--- src/rtl/ebi_master.sv ---
// ebi_master: single-beat initiator for the multiplexed 16-bit EBI address/data
// bus used by the display driver.
//
// A request accepted on req_valid && req_ready is played out as an address
// phase (ALE low), one ALE-high cycle, a strobe phase (WE or RE low) and a
// hold phase, then the master returns to IDLE for at least one cycle.
//
// Ports:
//   clk_100m, rst              clock, asynchronous active-high reset
//   req_valid/req_ready        request handshake
//   req_we, req_bank,          request fields, captured at accept
//   req_addr, req_wdata
//   rsp_valid, rsp_rdata       one-cycle read response pulse and data
//   busy                       transaction in progress
//   ebi_ad_out/oe/in           split AD bus; tri-state buffer is external
//   EBI_ALE, EBI_WE, EBI_RE    active-low bus strobes
//   bank_select                bank of the current/last transaction
module ebi_master #(
  parameter int ADDR_CYC = 2,
  parameter int STRB_CYC = 3,
  parameter int HOLD_CYC = 1
) (
  input  logic        clk_100m,
  input  logic        rst,
  input  logic        req_valid,
  output logic        req_ready,
  input  logic        req_we,
  input  logic [2:0]  req_bank,
  input  logic [15:0] req_addr,
  input  logic [15:0] req_wdata,
  output logic        rsp_valid,
  output logic [15:0] rsp_rdata,
  output logic        busy,
  output logic [15:0] ebi_ad_out,
  output logic        ebi_ad_oe,
  input  logic [15:0] ebi_ad_in,
  output logic        EBI_ALE,
  output logic        EBI_WE,
  output logic        EBI_RE,
  output logic [2:0]  bank_select
);

  // Phase counters are loaded with length-1 and count down to zero.
  localparam logic [3:0] ADDR_LD = 4'(ADDR_CYC - 1);
  localparam logic [3:0] STRB_LD = 4'(STRB_CYC - 1);
  localparam logic [3:0] HOLD_LD = 4'(HOLD_CYC - 1);

  typedef enum logic [2:0] {
    ST_IDLE = 3'd0,
    ST_ADDR = 3'd1,
    ST_ALEH = 3'd2,
    ST_STRB = 3'd3,
    ST_HOLD = 3'd4
  } state_t;

  state_t      state_r;
  logic [3:0]  cnt_r;
  logic        we_r;
  logic [15:0] wdata_r;
  logic        accept_s;

  // req_ready is only ever high in IDLE, so this is the IDLE accept condition.
  assign accept_s = req_valid && req_ready;

  // Transaction sequencer; every bus-facing output is a register of this block.
  always_ff @(posedge clk_100m or posedge rst) begin
    if (rst) begin
      state_r     <= ST_IDLE;
      cnt_r       <= 4'd0;
      we_r        <= 1'b0;
      wdata_r     <= 16'h0000;
      req_ready   <= 1'b1;
      rsp_valid   <= 1'b0;
      rsp_rdata   <= 16'h0000;
      busy        <= 1'b0;
      ebi_ad_out  <= 16'h0000;
      ebi_ad_oe   <= 1'b0;
      EBI_ALE     <= 1'b1;
      EBI_WE      <= 1'b1;
      EBI_RE      <= 1'b1;
      bank_select <= 3'd0;
    end else begin
      rsp_valid <= 1'b0;
      case (state_r)
        ST_IDLE: begin
          if (accept_s) begin
            state_r     <= ST_ADDR;
            cnt_r       <= ADDR_LD;
            we_r        <= req_we;
            wdata_r     <= req_wdata;
            bank_select <= req_bank;
            ebi_ad_out  <= req_addr;
            ebi_ad_oe   <= 1'b1;
            EBI_ALE     <= 1'b0;
            req_ready   <= 1'b0;
            busy        <= 1'b1;
          end
        end
        ST_ADDR: begin
          if (cnt_r == 4'd0) begin
            // Address stays driven through the ALE rising edge.
            state_r <= ST_ALEH;
            EBI_ALE <= 1'b1;
          end else begin
            cnt_r <= cnt_r - 4'd1;
          end
        end
        ST_ALEH: begin
          state_r <= ST_STRB;
          cnt_r   <= STRB_LD;
          if (we_r) begin
            ebi_ad_out <= wdata_r;
            EBI_WE     <= 1'b0;
          end else begin
            // Release the bus on the same edge RE falls so the responder
            // never sees contention.
            ebi_ad_oe <= 1'b0;
            EBI_RE    <= 1'b0;
          end
        end
        ST_STRB: begin
          if (cnt_r == 4'd0) begin
            state_r <= ST_HOLD;
            cnt_r   <= HOLD_LD;
            EBI_WE  <= 1'b1;
            EBI_RE  <= 1'b1;
            if (!we_r) begin
              rsp_rdata <= ebi_ad_in;
            end
          end else begin
            cnt_r <= cnt_r - 4'd1;
          end
        end
        ST_HOLD: begin
          if (cnt_r == 4'd0) begin
            state_r   <= ST_IDLE;
            ebi_ad_oe <= 1'b0;
            req_ready <= 1'b1;
            busy      <= 1'b0;
            rsp_valid <= ~we_r;
          end else begin
            cnt_r <= cnt_r - 4'd1;
          end
        end
        default: begin
          state_r   <= ST_IDLE;
          ebi_ad_oe <= 1'b0;
          EBI_ALE   <= 1'b1;
          EBI_WE    <= 1'b1;
          EBI_RE    <= 1'b1;
          req_ready <= 1'b1;
          busy      <= 1'b0;
        end
      endcase
    end
  end

endmodule

--- config.mk ---
export PLATFORM = ihp-sg13g2
export DESIGN_NAME = ebi_master
export DESIGN_NICKNAME = d
export VERILOG_FILES = /design/src/rtl/ebi_master.sv
export SDC_FILE = /design/constraint.sdc
export NUM_CORES = 1
export LEC_CHECK = 0
export ABC_CLOCK_PERIOD_IN_PS = 1800
export BUFFER_PORTS_ARGS = -buffer_cell sg13g2_buf_2
export CAP_MARGIN = 40
export CORE_UTILIZATION = 40
export DETAILED_ROUTE_END_ITERATION = 10
export PLACE_DENSITY = 0.65
export REMOVE_ABC_BUFFERS = 1
export SLEW_MARGIN = 20
export SYNTH_ARGS = -nofsm -noshare
export SYNTH_HDL_FRONTEND = slang
export SYNTH_SLANG_ARGS = --single-unit
--- constraint.sdc ---
create_clock -name clk_100m -period 1.8 [get_ports clk_100m]
set_input_delay 0.27 -clock clk_100m [delete_from_list [all_inputs] [get_ports clk_100m]]
set_output_delay 0.27 -clock clk_100m [all_outputs]
set_load 0.02 [all_outputs]
==> results.py, run 1 <==
metrics = {
    "floorplan": {
        "io_pins": 97,
        "rows": 30,
        "core_area_um2": 13060,
        "initial_core_util_pct": 41.12,
        "die_w_um": 150.9,
        "dieArea_um2": 22770,
        "die_h_um": 150.9,
        "num_tap_cells": 0,
    },
    "clocking": {
        "cts_max_path_buffers": 2,
        "cts_tree": "built",
        "cts_setup_buffers": 0,
        "ctsRootBufferMaster": "buf_4",
        "ctsResizeCount": 0,
        "path_clk_slew_ns": 0.03,
        "numCtsBuffers": 17,
        "h-tree-depth": 4,
        "insertion_delay_ns": 0.33,
        "hold_buffers": 0,
        "cts_sinks": 66,
    },
    "min_path": {
        "worst_hold_path_type": "in2reg",
        "holdPathStages": 3,
    },
    "synthesis": {
        "ys.flop_type": "dfrbpq_1",
        "synth-seq-cells": 66,
        "synthCells": 227,
        "yosysSeqAreaShare_pct": 60.18,
        "synth_top_area_share_pct": 60.18,
        "yosysWarningCount": 1,
        "synth_largest_area_cell": "dfrbpq_1",
        "netlist_top_cells_area": "dfrbpq_1 (60%), mux2_1 (23%), o21ai_1 (2.9%), nor2_1 (1.5%), inv_1 (1.3%)",
        "ys_types": 29,
        "yosysMostFrequentCell": "mux2_1",
        "ys_top_cells_by_count": "mux2_1 (68), dfrbpq_1 (66), o21ai_1 (17), inv_1 (13), nor2_1 (11)",
        "syn-cell-area_um2": 5372,
        "synth.avg_cell_area_um2": 23.67,
    },
    "sta": {
        "finalSetupViolCount": 0,
        "rsz0062_at_grt": "no",
        "drv_slew": 0,
        "hold_viol_final": 0,
        "max_slew_margin_pct": 90.31,
        "final.min_clock_period_ns": 1.306,
        "worstMarginPinSlew_ns": 0.2429,
        "fin_skew_ns": 0.004800,
        "setup_tns_ns": 0,
        "finalCritPeriodShare_pct": 72.55,
        "max_clock_freq_mhz": 765.8,
        "drv_fanout": 1,
    },
    "final_layout": {
        "num_antenna_cells": 0,
        "post-route-cell-area_um2": 6751,
        "nNetsFinal": 414,
        "drive_gt1_share_pct": 31.54,
        "nFillCells": 739,
        "final_cell_count_no_fill": 371,
        "syn2layout_area_growth_pct": 25.67,
    },
    "placement": {
        "dpl.hpwl_um": 8187,
        "placed_cells": 340,
        "place.gp.congestion": 0.4649,
        "placed_area_um2": 6283,
        "portBuffers": 96,
    },
    "routing": {
        "wl_per_cell_um": 27.89,
        "drc": 0,
        "routed_wirelength_um": 10350,
        "first_iter_violations": 58,
        "dr.pass1.iters": 4,
        "drtAntennaViolNets": 0,
        "via_count": 2081,
        "via_per_inst": 5.609,
    },
    "power": {
        "switching_share_pct": 25.70,
        "p_total_mw": 6.187,
        "p_leak_nw": 438.5,
        "comb_power_share_pct": 30.0,
        "p_int_mw": 4.597,
        "clkPwrFrac_pct": 18.0,
        "switching_power_mw": 1.590,
        "power_frac_seq_pct": 52.0,
        "powerDensity_nw_per_um2": 916.5,
        "peakVddDrop_v": 0.009840,
    },
    "global_route": {
        "antenna_found_initial": 0,
        "grt_pass1_vias": 2305,
        "grt_max_degree": 17,
        "gr-total-overflow": 0,
        "grt_usage_pct": 6.310,
        "grt_pass1_wl_um": 15550,
    },
    "critical_path": {
        "crit_fanout": 8,
        "critPathArrivalTime_ns": 1.52,
        "worst_setup_path_start_kind": "flip-flop",
        "cp-end-kind": "flip-flop",
        "crit_required_ns": 2.01,
        "rr_worst_depth": 5,
        "path_class": "reg2reg",
    },
    "run_status": {
        "outcome": "finished, violations left",
        "violations": "fanout limit",
    },
    "job": {
        "cap_viol_max_count": 0,
    },
}
-- cell type report --
type	count	area [um2]	area share (%)
clock buffer	17	391.9	5.805
clock inverter	14	76.20	1.129
inverter	13	70.76	1.048
multi-input combinational	136	1891	28.00
sequential	66	3233	47.89
timing repair buffer	125	1089	16.12
-- registers in the layout, summed over array words and instances, names as in the netlist, 3 cells and up --
signal,count
rsp_rdata,16
wdata_r,16
ebi_ad_out,16
state_r,3
cnt_r,4
bank_select,3
-- layout by cell type (no fill, tap or decap), drive strengths merged --
| cell | count |
|---|---|
| and2 | 2 |
| a22oi | 2 |
| nor2 | 11 |
| nor2b | 1 |
| xnor2 | 1 |
| a21oi | 5 |
| nand2 | 5 |
| mux2 | 68 |
| nand3b | 1 |
| nor4 | 2 |
| dfrbpq | 66 |
| a221oi | 2 |
| or2 | 2 |
| inv | 27 |
| a21o | 1 |
| or4 | 2 |
| nand2b | 4 |
| and3 | 1 |
| o21ai | 17 |
| buf | 142 |
| nand3 | 3 |
| nor3 | 6 |
-- worst paths after layout --
| kind | slack [ns] | from | end |
|---|---|---|---|
| worst max-delay path | 0.49 | state_r[2] | bank_select[2] |
| worst min-delay path | 0.11 | req_we | we_r |
| worst max register to register | 0.49 | state_r[2] | bank_select[2] |
| worst min register to register | 0.31 | EBI_RE | EBI_RE |
| max in group asynchronous | 1.07 | rst | ebi_ad_out[6] |
| min in group asynchronous | 0.29 | rst | wdata_r[3] |
-- cell families after synthesis --
| group | Yosys count | share of synthesized area [%] |
|---|---|---|
| flip-flops | 66 | 60.18 |
| buffers and inverters | 25 | 4.627 |
| AO/OA/AOI/OAI | 27 | 4.997 |
| XOR/XNOR | 1 | 0.2702 |
| multiplexers | 68 | 22.97 |
| AND/OR/NAND/NOR | 40 | 6.957 |
-- power by group through the flow --
stage | Combinational (mW) | Sequential [mW] | Clock (mW)
5_1_grt | 2.02 | 3.29 | 1.21
4_1_cts | 1.89 | 3.23 | 1.14
2_1_floorplan | 0.989 | 3.44 | 0
3_5_place_dp | 1.87 | 3.24 | 0
3_3_place_gp | 1.84 | 3.24 | 0
6_report | 1.85 | 3.22 | 1.12
-- through the flow --
stage                     hold slack, ns  worst slack (ns)  util, %
after floorplan                   0.2700           0.05079        -
final                             0.1051            0.4942    51.68
after global placement            0.2848            0.4773    48.10
after CTS                        0.09194            0.4801    51.68
after detailed placement          0.3002            0.4145    48.10
after global routing             0.09134            0.3968    51.68
-- worst max-delay path, stage by stage, from the launching register on --
cell      delay [ns]
dfrbpq_1        0.21
nand2b_1        0.17
nor3_2          0.16
buf_1           0.17
buf_1           0.25
mux2_1          0.22
-- routing by layer --
layer   GRT usage, %  wire length (um)
Metal2         16.95              5992
Metal4             0               136
Metal5             0                 0
Metal3         9.174              4218
Note: power is estimated with default switching activity, not from simulation.
==> run 2: changes to the inputs <==
--- a/config.mk
+++ b/config.mk
@@ -5,12 +5,12 @@
 export SDC_FILE = /design/constraint.sdc
 export NUM_CORES = 1
 export LEC_CHECK = 0
-export ABC_CLOCK_PERIOD_IN_PS = 1800
+export ABC_AREA = 1
+export ABC_CLOCK_PERIOD_IN_PS = 1300
 export BUFFER_PORTS_ARGS = -buffer_cell sg13g2_buf_2
 export CAP_MARGIN = 40
 export CORE_UTILIZATION = 40
 export DETAILED_ROUTE_END_ITERATION = 10
-export PLACE_DENSITY = 0.65
 export REMOVE_ABC_BUFFERS = 1
 export SLEW_MARGIN = 20
 export SYNTH_ARGS = -nofsm -noshare
==> constraint.sdc (replaced) <==
create_clock -name clk_100m -period 1.3 [get_ports clk_100m]
set_input_delay 0.195 -clock clk_100m [delete_from_list [all_inputs] [get_ports clk_100m]]
set_output_delay 0.195 -clock clk_100m [all_outputs]
set_load 0.02 [all_outputs]
==> run 2 against run 1 <==
Compared with the run above: the flow still finishes with violations (fanout limit); worst setup slack worse by 0.37 ns; die area up 1.0%; critical endpoint is now wdata_r[15]; largest cell class unchanged; register-to-register slack worse by 0.37 ns; clock power up 39%; synthesized cell count up 40%; global-route usage up 0.38 points; area after synthesis up 1.4%; via count up 20%; final area up 3.0%; sequential power up 34%; power up 37%; count of clock-buffer cells in the layout unchanged.
==> results.py, run 2 <==
metrics = {
    "placement": {
        "dpl.hpwl_um": 8480,
        "portBuffers": 96,
        "place.gp.congestion": 0.5460,
        "pre_cts_slack_ns": 0.05437,
        "placed_cells": 435,
    },
    "sta": {
        "hold_viol_final": 0,
        "worstMarginPinSlew_ns": 0.2319,
        "finalSetupViolCount": 0,
        "setup_tns_ns": 0,
        "final.min_clock_period_ns": 1.172,
        "fin_skew_ns": 0.007883,
        "fin_ws_ns": 0.1282,
        "drv_fanout": 1,
        "max_clock_freq_mhz": 853.4,
        "rsz0062_at_grt": "no",
        "finalCritPeriodShare_pct": 90.14,
        "max_slew_margin_pct": 90.75,
        "drv_slew": 0,
    },
    "routing": {
        "wl_per_cell_um": 23.13,
        "via_count": 2505,
        "dr.pass1.iters": 4,
        "via_per_inst": 5.353,
        "drc": 0,
        "routed_wirelength_um": 10830,
        "first_iter_violations": 122,
        "drtAntennaViolNets": 0,
    },
    "global_route": {
        "grt_usage_pct": 6.687,
        "antenna_found_initial": 0,
        "grt_pass1_vias": 2771,
        "gr-total-overflow": 0,
        "grt_pass1_wl_um": 17420,
        "grt_max_degree": 17,
    },
    "clocking": {
        "hold_buffers": 0,
        "cts_setup_buffers": 0,
        "cts_sinks": 66,
        "h-tree-depth": 4,
        "numCtsBuffers": 17,
        "path_clk_slew_ns": 0.03,
        "insertion_delay_ns": 0.34,
        "cts_tree": "built",
        "cts_max_path_buffers": 2,
        "ctsResizeCount": 0,
        "ctsRootBufferMaster": "buf_4",
    },
    "synthesis": {
        "yosysSeqAreaShare_pct": 59.38,
        "synth.avg_cell_area_um2": 17.18,
        "syn-cell-area_um2": 5445,
        "ys.flop_type": "dfrbpq_1",
        "yosysWarningCount": 1,
        "synth-seq-cells": 66,
        "synth_top_area_share_pct": 59.38,
        "netlist_top_cells_area": "dfrbpq_1 (59%), nand2_1 (8.1%), mux2_1 (6.3%), a21oi_1 (5.8%), nor2_1 (5.3%)",
        "synthCells": 317,
        "ys_top_cells_by_count": "dfrbpq_1 (66), nand2_1 (61), nor2_1 (40), a21oi_1 (35), inv_1 (32)",
        "synth_largest_area_cell": "dfrbpq_1",
        "ys_types": 22,
        "yosysMostFrequentCell": "dfrbpq_1",
    },
    "floorplan": {
        "die_h_um": 151.7,
        "rows": 30,
        "die_w_um": 151.7,
        "num_tap_cells": 0,
        "core_area_um2": 13170,
        "dieArea_um2": 23000,
        "io_pins": 97,
        "initial_core_util_pct": 41.34,
    },
    "job": {
        "cap_viol_max_count": 0,
    },
    "run_status": {
        "outcome": "finished, violations left",
        "violations": "fanout limit",
    },
    "power": {
        "p_leak_nw": 431.2,
        "peakVddDrop_v": 0.01269,
        "powerDensity_nw_per_um2": 1222,
        "p_total_mw": 8.500,
    },
    "critical_path": {
        "path_class": "reg2reg",
        "cpPeakStageDelay_ns": 0.25,
        "crit_path_cell_trace": "nor2_1 > nand2_1 > inv_1 > nand2_2 > buf_2 > buf_1 > buf_1 > a21oi_1",
        "cp-end-kind": "flip-flop",
        "worst_setup_path_start_kind": "flip-flop",
        "slowest_stage": "dfrbpq_1",
        "critPathArrivalTime_ns": 1.38,
        "crit_required_ns": 1.51,
        "rr_worst_depth": 8,
        "crit_fanout": 8,
        "critical_path.most_common_cell": "buf_1",
    },
    "final_layout": {
        "nNetsFinal": 511,
        "final_common_cell": "buf_2",
        "final_cell_count_no_fill": 468,
        "num_antenna_cells": 0,
        "syn2layout_area_growth_pct": 27.72,
        "layout_common_cells": "buf_2 (101), dfrbpq_1 (66), nand2_1 (61)",
        "drive_gt1_share_pct": 28.63,
        "reg_top3": "ebi_ad_out x16, rsp_rdata x16, wdata_r x16",
    },
    "min_path": {
        "worst_hold_path_type": "in2reg",
        "holdPathStages": 3,
    },
}
## run 2: cell count changes in the layout (fill, tap and decap cells not counted), moves of 3 or more
cell	before	now
nor2_1	11	40
nor2_2	0	4
nand2b_1	4	0
a21oi_1	4	35
nand2_2	0	6
nor2b_1	1	4
buf_2	96	101
nor3_1	5	1
nand2_1	5	61
o21ai_1	17	20
inv_1	27	46
nand3_1	3	9
mux2_1	68	19
## run 2: stage by stage
| step | hold slack (ns) | utilization (%) | area [um2] |
|---|---|---|---|
| 2_1_floorplan | 0.2660 | - | 5314 |
| 3_3_place_gp | 0.2747 | 49.08 | 6465 |
| 5_1_grt | 0.01984 | 52.80 | 6955 |
| 6_report | 0.03701 | 52.80 | 6955 |
| 4_1_cts | 0.02631 | 52.63 | 6933 |
| 3_5_place_dp | 0.2794 | 49.08 | 6465 |
## run 2: area by class of cell
| cell class | instances | area [um2] |
|---|---|---|
| sequential | 66 | 3233 |
| multi-input combinational | 205 | 1889 |
| fill | 762 | 6218 |
| clock inverter | 14 | 76.20 |
| inverter | 34 | 192.3 |
| timing repair buffer | 132 | 1172 |
| clock buffer | 17 | 391.9 |
## run 2: worst max-delay path, delay by kind of cell, from the launching register on
family | cells | cell delay, ns
buf+inv | 4 | 0.46
compound gates | 1 | 0.06
simple gates | 3 | 0.27
flops | 1 | 0.25
## run 2: final timing paths
check                        startpoint            to  slack, ns
setup / recovery             state_r[0]   wdata_r[15]       0.13
hold / removal             req_wdata[3]    wdata_r[3]       0.04
setup reg to reg             state_r[0]   wdata_r[15]       0.13
hold reg to reg               ebi_ad_oe     ebi_ad_oe       0.29
max in group asynchronous           rst    wdata_r[0]       0.75
min in group asynchronous           rst  rsp_rdata[6]       0.22
## run 2: kinds of logic (layout without fill, tap and decap cells)
| kind of cell | after synthesis | count (layout) | share of synthesized area, % |
|---|---|---|---|
| simple gates | 129 | 129 | 18.66 |
| mux | 19 | 19 | 6.331 |
| xor+xnor | 2 | 2 | 0.5332 |
| compound gates | 55 | 55 | 9.164 |
| flops | 66 | 66 | 59.38 |
| buf+inv | 46 | 197 | 5.931 |
## run 2: routing by layer
| layer | vias to the layer above | GRT usage [%] | wire length, um |
|---|---|---|---|
| Metal5 | - | 0 | 0 |
| Metal3 | 23 | 11.61 | 5283 |
| Metal1 | 1363 | - | - |
| Metal2 | 1119 | 15.58 | 5437 |
| Metal4 | 0 | 0 | 104 |
## run 2: power by group
| group | internal [mW] | total [mW] | switching (mW) |
|---|---|---|---|
| Sequential | 4.02 | 4.33 | 0.307 |
| Clock | 0.959 | 1.56 | 0.599 |
| Combinational | 1.06 | 2.61 | 1.55 |
| Total | 6.04 | 8.50 | 2.46 |
==> run 3: changes to the inputs <==
--- a/config.mk
+++ b/config.mk
@@ -10,6 +10,7 @@
 export BUFFER_PORTS_ARGS = -buffer_cell sg13g2_buf_2
 export CAP_MARGIN = 40
 export CORE_UTILIZATION = 40
+export CTS_BUF_LIST = sg13g2_buf_8
 export DETAILED_ROUTE_END_ITERATION = 10
 export REMOVE_ABC_BUFFERS = 1
 export SLEW_MARGIN = 20
==> run 3 against run 2 <==
Compared with the run above: the run still ends with fanout limit unresolved; flip-flop and latch count did not move; global-route usage did not move; clock power about the same; clock skew barely moved; power rose by 0.28%; largest cell class unchanged.
==> results.py, run 3 (synthesis results as in run 2) <==
metrics = {
    "run_status": {
        "outcome": "finished, violations left",
        "violations": "fanout limit",
    },
    "sta": {
        "drv_fanout": 1,
        "rsz0062_at_grt": "no",
        "drv_slew": 0,
        "finalCritPeriodShare_pct": 90.03,
        "fin_ws_ns": 0.1296,
        "max_slew_margin_pct": 90.73,
        "final.min_clock_period_ns": 1.170,
        "holdWs_ns": 0.1456,
        "worstMarginPinSlew_ns": 0.2323,
        "fin_skew_ns": 0.007905,
        "max_clock_freq_mhz": 854.4,
        "hold_viol_final": 0,
        "finalSetupViolCount": 0,
    },
    "critical_path": {
        "crit_required_ns": 1.40,
        "worst_setup_path_start_kind": "flip-flop",
        "crit_fanout": 8,
        "cp-end-kind": "flip-flop",
        "path_class": "reg2reg",
        "critPathArrivalTime_ns": 1.27,
    },
    "final_layout": {
        "layout_common_cells": "buf_2 (101), dfrbpq_1 (66), nand2_1 (61)",
        "num_antenna_cells": 0,
        "final_common_cell": "buf_2",
        "post-route-cell-area_um2": 6964,
        "nNetsFinal": 511,
        "syn2layout_area_growth_pct": 27.89,
        "final_cell_count_no_fill": 468,
        "drive_gt1_share_pct": 28.63,
        "reg_top3": "ebi_ad_out x16, rsp_rdata x16, wdata_r x16",
    },
    "job": {
        "cap_viol_max_count": 0,
    },
    "power": {
        "p_int_mw": 6.067,
        "switching_share_pct": 28.82,
        "power_frac_seq_pct": 50.8,
        "switching_power_mw": 2.457,
        "p_total_mw": 8.524,
        "comb_power_share_pct": 30.6,
        "clkPwrFrac_pct": 18.5,
        "p_leak_nw": 431.1,
        "powerDensity_nw_per_um2": 1224,
        "peakVddDrop_v": 0.01267,
    },
    "placement": {
        "dpl.hpwl_um": 8480,
        "pre_cts_slack_ns": 0.05437,
        "placed_cells": 435,
        "portBuffers": 96,
        "place.gp.congestion": 0.5460,
        "placed_area_um2": 6465,
    },
    "routing": {
        "routed_wirelength_um": 10820,
        "wl_per_cell_um": 23.12,
        "via_count": 2500,
        "dr.pass1.iters": 4,
        "first_iter_violations": 125,
        "drc": 0,
        "via_per_inst": 5.342,
        "drtAntennaViolNets": 0,
    },
    "global_route": {
        "grt.busiest_layer": "Metal2",
        "antenna_found_initial": 0,
        "grt_usage_pct": 6.687,
        "use_metal4_pct": 0,
        "gr-total-overflow": 0,
        "grt_max_degree": 17,
        "grt_pass1_vias": 2771,
        "use_metal3_pct": 11.61,
        "grt_pass1_wl_um": 17420,
        "use_metal2_pct": 15.58,
    },
    "min_path": {
        "worst_hold_path_type": "in2reg",
    },
    "floorplan": {
        "die_h_um": 151.7,
        "initial_core_util_pct": 41.34,
        "io_pins": 97,
        "dieArea_um2": 23000,
        "num_tap_cells": 0,
        "die_w_um": 151.7,
        "rows": 30,
        "core_area_um2": 13170,
    },
    "clocking": {
        "cts_max_path_buffers": 2,
        "h-tree-depth": 4,
        "cts_tree": "built",
        "cts_sinks": 66,
        "path_clk_slew_ns": 0.03,
        "ctsRootBufferMaster": "buf_8",
        "hold_buffers": 0,
        "insertion_delay_ns": 0.23,
        "ctsResizeCount": 0,
        "numCtsBuffers": 17,
    },
}
[run 3: cell count changes in the layout (fill, tap and decap cells not counted)]
| cell | previous run | this run |
|---|---|---|
| buf_4 | 3 | 2 |
| buf_8 | 17 | 18 |
[run 3: path summary, 6_finish.rpt]
path | cells after the start | start | to | slack (ns)
worst max-delay path | 8 | state_r[0] | wdata_r[13] | 0.13
worst min-delay path | 3 | req_wdata[3] | wdata_r[3] | 0.15
worst max register to register | 8 | state_r[0] | wdata_r[13] | 0.13
worst min register to register | 2 | ebi_ad_oe | ebi_ad_oe | 0.28
max in group asynchronous | 4 | rst | wdata_r[0] | 0.64
min in group asynchronous | 2 | rst | rsp_rdata[6] | 0.33
[run 3: power groups by stage]
stage / combinational (mW) / clock [mW] / sequential [mW]
after floorplan: 1.36 / 0 / 4.61
after global placement: 2.58 / 0 / 4.34
after detailed placement: 2.64 / 0 / 4.35
after CTS: 2.65 / 1.61 / 4.34
after global routing: 2.96 / 1.70 / 4.41
final: 2.61 / 1.58 / 4.33
[run 3: per-stage QoR]
| stage | utilization, % | setup TNS [ns] |
|---|---|---|
| floorplan | - | -18.18 |
| global placement | 49.08 | 0 |
| detailed placement | 49.08 | 0 |
| CTS | 52.70 | 0 |
| global route | 52.86 | 0 |
| finish | 52.86 | 0 |
[run 3: final cells by class]
cell class                      count  area (um2)
Fill cell                         761        6209
Sequential cell                    66        3233
Multi-Input combinational cell    205        1889
Timing Repair Buffer              132        1172
Clock buffer                       17       401.0
Inverter                           34       192.3
Clock inverter                     14       76.20
[run 3: worst max-delay path, stage by stage (launching register included)]
cell	delay [ns]
dfrbpq_1	0.24
nor2_1	0.11
nand2_1	0.10
inv_1	0.07
nand2_2	0.06
buf_2	0.12
buf_1	0.16
buf_1	0.11
a21oi_1	0.07
[run 3: repair_timing]
| action | 4_1_cts | 5_1_grt |
|---|---|---|
| setup buffers | 0 | 2 |
| hold endpoints to repair | 0 | 0 |
| setup endpoints to repair | 0 | 14 |
[run 3: routing by layer]
| layer | routed length [um] | part of all wire [%] | up-vias |
|---|---|---|---|
| Metal1 | - | - | 1363 |
| Metal2 | 5452 | 50 | 1116 |
| Metal3 | 5279 | 49 | 21 |
| Metal4 | 86 | 0.79 | 0 |
| Metal5 | 0 | 0 | - |
